--- src/rtl/serial_axadd.sv ---
// Bit-serial adder, LSB first, one bit per clock through a single carry flop.
// mode selects exact (0/3) or one of two approximate full-adder cells (1/2).
module serial_axadd #(
    parameter int unsigned WIDTH = 8
) (
    input  logic             clk,
    input  logic             rst,
    input  logic             start,
    input  logic [1:0]       mode,
    input  logic [WIDTH-1:0] a,
    input  logic [WIDTH-1:0] b,
    input  logic             cin,
    output logic             busy,
    output logic             done,
    output logic [WIDTH-1:0] sum,
    output logic             cout
);

    localparam int unsigned CntW = (WIDTH > 1) ? $clog2(WIDTH) : 1;
    localparam logic [CntW-1:0] LastBit = CntW'(WIDTH - 1);

    typedef enum logic [1:0] {StIdle, StRun, StDone} state_e;

    state_e           state_q, state_d;
    logic [WIDTH-1:0] a_q, a_d, b_q, b_d, sum_q, sum_d;
    logic [1:0]       mode_q, mode_d;
    logic             carry_q, carry_d, cout_q, cout_d;
    logic [CntW-1:0]  cnt_q, cnt_d;
    logic             busy_q, busy_d, done_q, done_d;

    logic ai, bi, p, s_bit, c_nxt;

    // One adder cell evaluated on the bit selected by the counter
    always_comb begin
        ai    = a_q[cnt_q];
        bi    = b_q[cnt_q];
        p     = ai ^ bi;
        s_bit = 1'b0;
        c_nxt = 1'b0;
        case (mode_q)
            2'd1: begin
                c_nxt = p ? carry_q : ai;
                s_bit = ~c_nxt;
            end
            2'd2: begin
                s_bit = p ^ carry_q;
                c_nxt = s_bit;
            end
            default: begin
                s_bit = p ^ carry_q;
                c_nxt = p ? carry_q : ai;
            end
        endcase
    end

    always_comb begin
        state_d = state_q;
        a_d     = a_q;
        b_d     = b_q;
        mode_d  = mode_q;
        carry_d = carry_q;
        cnt_d   = cnt_q;
        sum_d   = sum_q;
        cout_d  = cout_q;
        unique case (state_q)
            StIdle: begin
                if (start) begin
                    state_d = StRun;
                    a_d     = a;
                    b_d     = b;
                    mode_d  = mode;
                    carry_d = cin;
                    cnt_d   = '0;
                end
            end
            StRun: begin
                sum_d   = {s_bit, sum_q[WIDTH-1:1]};
                carry_d = c_nxt;
                cnt_d   = cnt_q + 1'b1;
                if (cnt_q == LastBit) begin
                    state_d = StDone;
                    cout_d  = c_nxt;
                    cnt_d   = '0;
                end
            end
            StDone: state_d = StIdle;
            default: state_d = StIdle;
        endcase
        busy_d = (state_d == StRun);
        done_d = (state_d == StDone);
    end

    always_ff @(posedge clk or posedge rst) begin
        if (rst) begin
            state_q <= StIdle;
            a_q     <= '0;
            b_q     <= '0;
            mode_q  <= '0;
            carry_q <= 1'b0;
            cnt_q   <= '0;
            sum_q   <= '0;
            cout_q  <= 1'b0;
            busy_q  <= 1'b0;
            done_q  <= 1'b0;
        end else begin
            state_q <= state_d;
            a_q     <= a_d;
            b_q     <= b_d;
            mode_q  <= mode_d;
            carry_q <= carry_d;
            cnt_q   <= cnt_d;
            sum_q   <= sum_d;
            cout_q  <= cout_d;
            busy_q  <= busy_d;
            done_q  <= done_d;
        end
    end

    assign busy = busy_q;
    assign done = done_q;
    assign sum  = sum_q;
    assign cout = cout_q;

endmodule

--- config.mk ---
export PLATFORM = asap7
export DESIGN_NAME = serial_axadd
export DESIGN_NICKNAME = d
export VERILOG_FILES = /design/src/rtl/serial_axadd.sv
export SDC_FILE = /design/constraint.sdc
export NUM_CORES = 1
export LEC_CHECK = 0
export ABC_AREA = 1
export BUFFER_PORTS_ARGS = -buffer_cell BUFx2_ASAP7_75t_R
export CORE_ASPECT_RATIO = 0.75
export CORE_MARGIN = 0.5
export CORE_UTILIZATION = 55
export CORNER = TC
export DETAILED_ROUTE_END_ITERATION = 12
export PLACE_DENSITY_LB_ADDON = 0.25
export SLEW_MARGIN = 5
export SYNTH_ARGS = -nofsm -noshare
export SYNTH_HDL_FRONTEND = slang
export SYNTH_SLANG_ARGS = --single-unit
export TNS_END_PERCENT = 20
--- constraint.sdc ---
# times in ps, capacitances in fF
create_clock -name clk -period 789 [get_ports clk]
set_input_delay 39.45 -clock clk [delete_from_list [all_inputs] [get_ports clk]]
set_output_delay 39.45 -clock clk [all_outputs]
set_load 1 [all_outputs]
==> qor.yml, run 1 <==
outcome: "finished, final reports clean"
tightest_slew_ps: 205
pin_count: 33
period_share_pct: 47.8
finalWirelength_um: 353
clock_skew_ps: 3.65
grt_remaining_overflow: 0
chipWidth_um: 8.89
die_y_um: 6.92
wl_per_cell_um: 1.25
r2r_slack_ps: 412
initial_core_util_pct: 57.8
synth_top_cell_by_area: "DFFASRHQNx1"
vias_per_cell: 5.70
finish.utilization_pct: 68.1
yosys.area.top_type_share_pct: 48.7
crit_path_max_incr_delay_ps: 107
htree_num_levels: 2
yosys_warnings: 1
fin_area_sq_um: 30.3
cts_buffers: 5
wl_m3_um: 152
cts_resized: 0
vias: 1606
peakVddDrop_mv: 2.96
crit_arrival_ps: 409
min_path_type: "in -> reg"
drive_gt1_share_pct: 25.0
grt_pass1_wl_um: 616
crit_slowest_cell: "DFFASRHQNx1"
fmax_mhz: 2650
critPathLaunch: "cnt_q[0]"
placed_area_sq_um: 29.6
ys_seq_area_share_pct: 48.7
clk_pin_slew_ps: 28
num-fill-cells: 251
netlist_instances: 176
min_path_cells: 2
rows: 21
critPathKind: "reg -> reg"
setup_viol: 0
min_from: "a[7]"
end_kind: "register"
insertion_delay_ps: 50
synthTopCellsByArea: "DFFASRHQNx1 49%, NOR2x1 13%, AO21x1 6.5%"
r2r_cells: 10
grt_pass1_vias: 1535
synth_cell_type_count: 23
synth-seq-cells: 33
max_slew_margin_pct: 35.8
finalMaxSlewViolations: 0
holdPathEnd: "a_q[7]"
grt_use_total_pct: 7.73
cts-root-buf: "BUFx2"
core_area_sq_um: 44.4
gp_congestion: 0.501
dr.max_layer_used: "M5"
p_leak_nw: 17.5
r2r_start: "cnt_q[0]"
power.density_nw_per_um2: 9050
wl_m2_um: 160
first_pass_iters: 2
cp_cell_sequence: "INVx2 -> NOR2x1 -> OAI21x1 -> AOI21x1 -> NOR2x1 -> FAx1 -> INVx1 -> NAND3x1 -> AOI21x1 -> OAI21x1"
hpwl_um: 257
critPathLaunchType: "register"
ctsHoldBuffers: 0
hold_violations: 0
r2r-end: "carry_q"
cp.required_ps: 821
drc: 0
period_minus_slack_ps: 377
grt_start_max_net_pins: 38
cts_sinks: 33
wl_m4_um: 30
drtAntennaViolNets: 0
path_max_fanout: 9
fin_nets: 263
syn_area_per_cell_sq_um: 0.146
synthToLayoutAreaGrowth_pct: 17.8
ctsLongestPathBuffers: 2
syn_area_sq_um: 25.7
drtIter0Drc: 18
diodes: 0
die_area_sq_um: 61.5
port-buffer-count: 32
maxCapViolations: 0
cts_tree: "done"
rsz0062_at_grt: "no"
fin_setup_tns_ps: 0
cts_setup_buffers: 0
==> registers in the layout, indices dropped and copies added, names as in the netlist <==
| name | cells |
|---|---|
| cout | 1 |
| busy | 1 |
| mode_q | 2 |
| b_q | 8 |
| sum | 8 |
| done | 1 |
| a_q | 8 |
| cnt_q | 3 |
| carry_q | 1 |
==> worst max path at each step <==
| stage | end |
|---|---|
| 3_3_place_gp | carry_q |
| 5_1_grt | carry_q |
| 4_1_cts | carry_q |
| 2_1_floorplan | carry_q |
| 3_5_place_dp | carry_q |
| 6_report | carry_q |
==> cells by family after synthesis <==
kind of cell,after synthesis,synth area share [%]
AO/OA/AOI/OAI,47,18.5
adder cells (fa/ha/maj),1,0.795
buffers and inverters,29,8.12
flip-flops,33,48.7
other,1,0.170
AND/OR/NAND/NOR,65,23.7
==> routing by layer <==
layer  global-route usage, %  up-vias
M7                         0        -
M6                         0        0
M5                      2.53        0
M4                      2.80       24
M3                      12.9       83
M2                      20.7      860
M1                         -      639
==> synth_stat cells <==
cell,n
TIEHIx1,1
BUFx6f,3
NOR2x2,2
AO21x1,19
DFFASRHQNx1,33
OA21x2,1
AND2x2,1
NOR2x1,38
OAI21x1,9
BUFx4f,1
NAND3x1,3
INVx1,18
INVx3,1
AOI21x1,7
OR2x2,1
NAND2x1,19
AO21x2,11
INVx4,1
BUFx3,3
NAND2x2,1
FAx1,1
INVx2,1
BUFx12f,1
==> through the flow <==
stage                     hold WS [ps]  power [mW]  worst slack [ps]  instances
after floorplan                   47.4       0.237               474        208
after global routing             0.396       0.285               395        282
after CTS                         4.76       0.275               411        282
final                             5.54       0.274               412        282
after detailed placement          64.2       0.248               412        275
after global placement            63.9       0.247               416        275
==> cell usage in the layout (no fill, tap or decap) <==
cell and instances:
AO21x2 11, NOR2x2 2, OA21x2 1, BUFx3 1
AO21x1 19, INVx1 18, BUFx8 1, INVx2 1
NAND3x1 3, FAx1 1, OR2x2 1, NAND2x1 19
INVx4 1, NOR2x1 38, NAND2x2 1, INVx3 1
TIEHIx1 33, BUFx2 38, OAI21x1 9, AOI21x1 7
AND2x2 1, DFFASRHQNx1 33
==> critical path: cells and delay by family, from the launching register on <==
family	cells	cell delay (ps)
simple gates	3	64
flops	1	107
buf+inv	2	64
fa+ha+maj	1	58
compound gates	4	64
==> power by group <==
group / internal [mW] / leakage [nW] / switching [mW]
Clock: 0.0119 / 0.648 / 0.0152
Sequential: 0.0818 / 5.60 / 0.0266
Combinational: 0.0628 / 11.2 / 0.0755
Total: 0.156 / 17.5 / 0.117
==> area by class of cell <==
cell class                      count  area, sq um  share of cell area [%]
Clock buffer                        7        0.612                    2.02
Tap cell                           42         1.22                    4.05
Timing Repair Buffer               33         2.42                    8.00
Inverter                           21         1.01                    3.33
Tie cell                           33         1.44                    4.77
Sequential cell                    33         12.5                    41.3
Multi-Input combinational cell    113         11.0                    36.5
(Power assumes the default switching activity.)
==> run 2: changes to the inputs <==
Clock period 789 ps to 350 ps, I/O delays scaled along.
==> run 2 against run 1 <==
  * Sequential power increased by 110%
  * Clock-buffer cell count did not move
  * Final cell count increased by 14%
  * Via count up 10%
  * Critical path depth is the same
  * Register-to-register slack worse by 390 ps
  * Combinational power grew 150%
  * Global-route usage grew 1.1 points
  * Hold slack lost 2.3 ps
  * Critical endpoint unchanged
==> qor.yml, run 2 (synthesized netlist as in run 1, its figures left out) <==
cp.required_ps: 387
fin_setup_tns_ps: 0
path_max_fanout: 8
cts-root-buf: "BUFx2"
max_slew_margin_pct: 47.0
cts_tree: "done"
pin_count: 33
end_kind: "register"
cts_sinks: 33
num-fill-cells: 215
initial_core_util_pct: 57.8
finalMaxSlewViolations: 0
final_cell_mix: "74 x BUFx2, 38 x NOR2x1, 33 x DFFASRHQNx1, 33 x TIEHIx1"
fmax_mhz: 3100
period_share_pct: 92.3
tightest_slew_ps: 170
drc: 0
drive_gt1_share_pct: 35.7
dp.cells: 279
grt_pass1_vias: 1540
setup_slack_ps: 27.0
gp_congestion: 0.524
vias: 1766
seq_area_sq_um: 12.5
vias_per_cell: 5.48
r2r-end: "carry_q"
fin_nets: 303
cts_buffers: 5
grt_use_total_pct: 8.86
layout_commonest_cell: "BUFx2"
first_pass_iters: 2
r2r_cells: 10
r2r_start: "cnt_q[0]"
synthToLayoutAreaGrowth_pct: 29.4
maxCapViolations: 0
grt_pass1_wl_um: 670
port-buffer-count: 32
ctsLongestPathBuffers: 2
multi_input_area_sq_um: 11.0
htree_num_levels: 2
hpwl_um: 280
chipWidth_um: 8.89
die_area_sq_um: 61.5
peakVddDrop_mv: 6.86
period_minus_slack_ps: 323
critPathCapture: "carry_q"
setup_viol: 0
finalNonFillerCells: 322
cts_resized: 0
grt_remaining_overflow: 0
rows: 21
insertion_delay_ps: 52
drtIter0Drc: 6
crit_arrival_ps: 360
critPathLaunch: "cnt_q[0]"
grt_start_max_net_pins: 38
clock_skew_ps: 4.56
dp_slack_ps: 26.3
wl_per_cell_um: 1.28
min_path_cells: 3
hold_violations: 0
outcome: "finished, final reports clean"
min_path_type: "in -> reg"
finalWirelength_um: 412
core_area_sq_um: 44.4
fin_area_sq_um: 33.2
critPathKind: "reg -> reg"
r2r_slack_ps: 27
critPathLaunchType: "register"
diodes: 0
drtAntennaViolNets: 0
power.density_nw_per_um2: 19100
p_leak_nw: 20.4
clk_pin_slew_ps: 29
placed_area_sq_um: 30.0
die_y_um: 6.92
rsz0062_at_grt: "no"
[run 2: cell count changes in the layout (fill, tap and decap cells not counted)]
cell,change
BUFx2,+36
BUFx3,+4
[run 2: power breakdown]
part,switching (mW),total (mW),internal [mW]
Sequential,0.0446,0.229,0.184
Combinational,0.190,0.343,0.152
Clock,0.0352,0.0620,0.0268
Total,0.270,0.634,0.363
[run 2: how the worst min path moves through the flow]
stage | start | to | slack, ps
floorplan | b[2] | b_q[2] | 25
global placement | b[7] | b_q[7] | 42
detailed placement | b[3] | b_q[3] | 42
CTS | b[2] | b_q[2] | 0.07
global route | mode[0] | mode_q[0] | 0.8
finish | mode[1] | mode_q[1] | 3
[run 2: worst max-delay path, cell delays in order, from the launching register on]
cell and delay (ps):
DFFASRHQNx1 67, BUFx3 34, NOR2x2 24, NAND3x1 21, NAND2x1 12, NOR2x1 15, FAx1 57, INVx1 20
NAND3x1 24, AOI21x1 17, OAI21x1 14
[run 2: cell type report]
| type | count | area share (%) |
|---|---|---|
| Tap cell | 42 | 3.69 |
| Timing Repair Buffer | 73 | 16.2 |
| Tie cell | 33 | 4.34 |
| Clock buffer | 7 | 1.84 |
| Multi-Input combinational cell | 113 | 33.2 |
| Inverter | 21 | 3.03 |
| Sequential cell | 33 | 37.6 |
[run 2: what timing repair did]
action | CTS | global route
hold buffers | 25 | 11
setup endpoints to repair | 0 | 0
setup buffers | 0 | 0
endpoints found under the hold margin | 36 | 11
[run 2: metal layers]
metal / share of wire [%] / wire length, um / global-route usage [%] / up-vias
M4: 8.7 / 36 / 4.10 / 22
M7: 0 / 0 / 0 / -
M3: 48 / 197 / 15.6 / 104
M1: - / - / - / 719
M5: 2.2 / 9 / 2.25 / 0
M6: 0 / 0 / 0 / 0
M2: 41 / 168 / 22.4 / 921
[run 2: stage by stage]
step / util [%] / hold slack (ps) / total power [mW]
4_1_cts: 73.0 / 0.0698 / 0.632
3_3_place_gp: 67.6 / 42.0 / 0.565
5_1_grt: 74.8 / 0.769 / 0.657
6_report: 74.8 / 3.23 / 0.634
3_5_place_dp: 67.6 / 42.3 / 0.568
2_1_floorplan: - / 25.4 / 0.535
==> run 3: changes to the inputs <==
Settings changed: GPL_ROUTABILITY_DRIVEN set to 0.
Clock period 350 ps to 300 ps, I/O delays scaled along.
==> run 3 against run 2 <==
  * The run now ends with setup timing unresolved
  * Sequential power up 16%
  * Combinational power up 31%
  * Global-route usage up 0.71 points
  * Largest power group unchanged
  * Die area unchanged
  * Clock-buffer cell count unchanged
==> qor.yml, run 3 (synthesized netlist as in run 1, its figures left out) <==
outcome: "finished with violations"
pin_count: 33
total_power_uw: 808
htree_num_levels: 2
num-fill-cells: 234
final_cell_mix: "76 x BUFx2, 37 x NOR2x1, 33 x DFFASRHQNx1, 33 x TIEHIx1"
setup_slack_ps: -7.31
clock_skew_ps: 5.37
insertion_delay_ps: 53
synthToLayoutAreaGrowth_pct: 35.4
cts_tree: "done"
end_kind: "register"
placed_area_sq_um: 30.9
r2r_cells: 11
crit_arrival_ps: 342
cts-root-buf: "BUFx2"
critPathKind: "reg -> reg"
violations: "setup timing"
period_share_pct: 102
drtAntennaViolNets: 0
grt_pass1_vias: 1765
peakVddDrop_mv: 9.12
rows: 21
setup_viol: 2
maxCapViolations: 0
cts_buffers: 5
fin_nets: 314
grt_pass1_wl_um: 721
port-buffer-count: 32
finalMaxSlewViolations: 0
power.density_nw_per_um2: 23200
drive_gt1_share_pct: 38.7
vias_per_cell: 5.47
diodes: 0
cts_sinks: 33
vias: 1828
path_max_fanout: 9
max_slew_margin_pct: 69.5
hpwl_um: 303
critPathLaunchType: "register"
p_leak_nw: 22.6
die_y_um: 6.92
finalWirelength_um: 431
rsz0062_at_grt: "yes"
grt_use_total_pct: 9.57
chipWidth_um: 8.89
die_area_sq_um: 61.5
tightest_slew_ps: 97.7
layout_commonest_cell: "BUFx2"
grt_start_max_net_pins: 34
cp.required_ps: 334
fin_area_sq_um: 34.8
wl_per_cell_um: 1.29
r2r_start: "cnt_q[0]"
hold_violations: 0
grt_remaining_overflow: 0
r2r_slack_ps: -7
ctsLongestPathBuffers: 2
period_minus_slack_ps: 307
dp_slack_ps: -5.25
drtIter0Drc: 13
core_area_sq_um: 44.4
first_pass_iters: 4
min_path_type: "in -> async"
initial_core_util_pct: 57.8
drc: 0
clk_pin_slew_ps: 34
r2r-end: "carry_q"
fmax_mhz: 3250
run 3: area by class of cell:
class | instances | area, sq um | share of cell area, %
Tap cell | 42 | 1.22 | 3.52
Sequential cell | 33 | 12.5 | 36.0
Clock buffer | 7 | 0.773 | 2.22
Multi-Input combinational cell | 113 | 11.1 | 31.9
Timing Repair Buffer | 84 | 6.55 | 18.8
Inverter | 21 | 1.08 | 3.10
Tie cell | 33 | 1.44 | 4.15
Clock inverter | 1 | 0.0875 | 0.252
run 3: worst max-delay path by stage:
stage / start / end / slack [ps] / depth (start not counted)
6_report: cnt_q[0] / carry_q / -7 / 11
5_1_grt: cnt_q[0] / cout / -26 / 11
4_1_cts: cnt_q[0] / carry_q / -9 / 11
3_5_place_dp: cnt_q[0] / carry_q / -5 / 11
3_3_place_gp: cnt_q[0] / cout / 3 / 11
2_1_floorplan: cnt_q[0] / cout / 0.9 / 11
run 3: critical path: stages, from the launching register on:
cell and delay (ps):
DFFASRHQNx1 67, BUFx6f 30, INVx6 14, NAND2x1 11
NAND2x1 16, AOI21x1 13, NOR2x1 16, FAx1 50
INVx1 19, NAND3x1 22, AOI21x1 15, OAI21x1 13
run 3: through the flow:
stage	TNS [ps]	instances	util [%]	hold slack, ps
after floorplan	0	208	-	22.9
after global placement	0	286	69.6	39.4
after detailed placement	-9.84	286	69.6	39.7
after CTS	-17.0	333	78.0	1.46
after global routing	-51.5	334	78.3	4.18
final	-14.2	334	78.3	6.62
run 3: metal layers:
metal	share of wire (%)	vias to the layer above	GRT usage (%)	wire [um]
M1	-	742	-	-
M2	37	969	21.2	158
M3	53	95	19.1	227
M4	7.4	22	3.28	32
M5	3.0	0	3.87	13
M6	0	0	0	0
M7	0	-	0	0
run 3: repair_timing:
action                                  CTS  global route
pin swaps                                 1             1
hold endpoints to repair                 52             1
endpoints found under the setup margin    2             3
hold buffers                             38             1
resized for setup                         1             1
setup buffers                             1             0
run 3: where the power goes:
group / total (mW) / internal (mW) / switching [mW]
logic: 0.450 / 0.212 / 0.238
clock network: 0.0921 / 0.0463 / 0.0458
registers: 0.266 / 0.215 / 0.0513
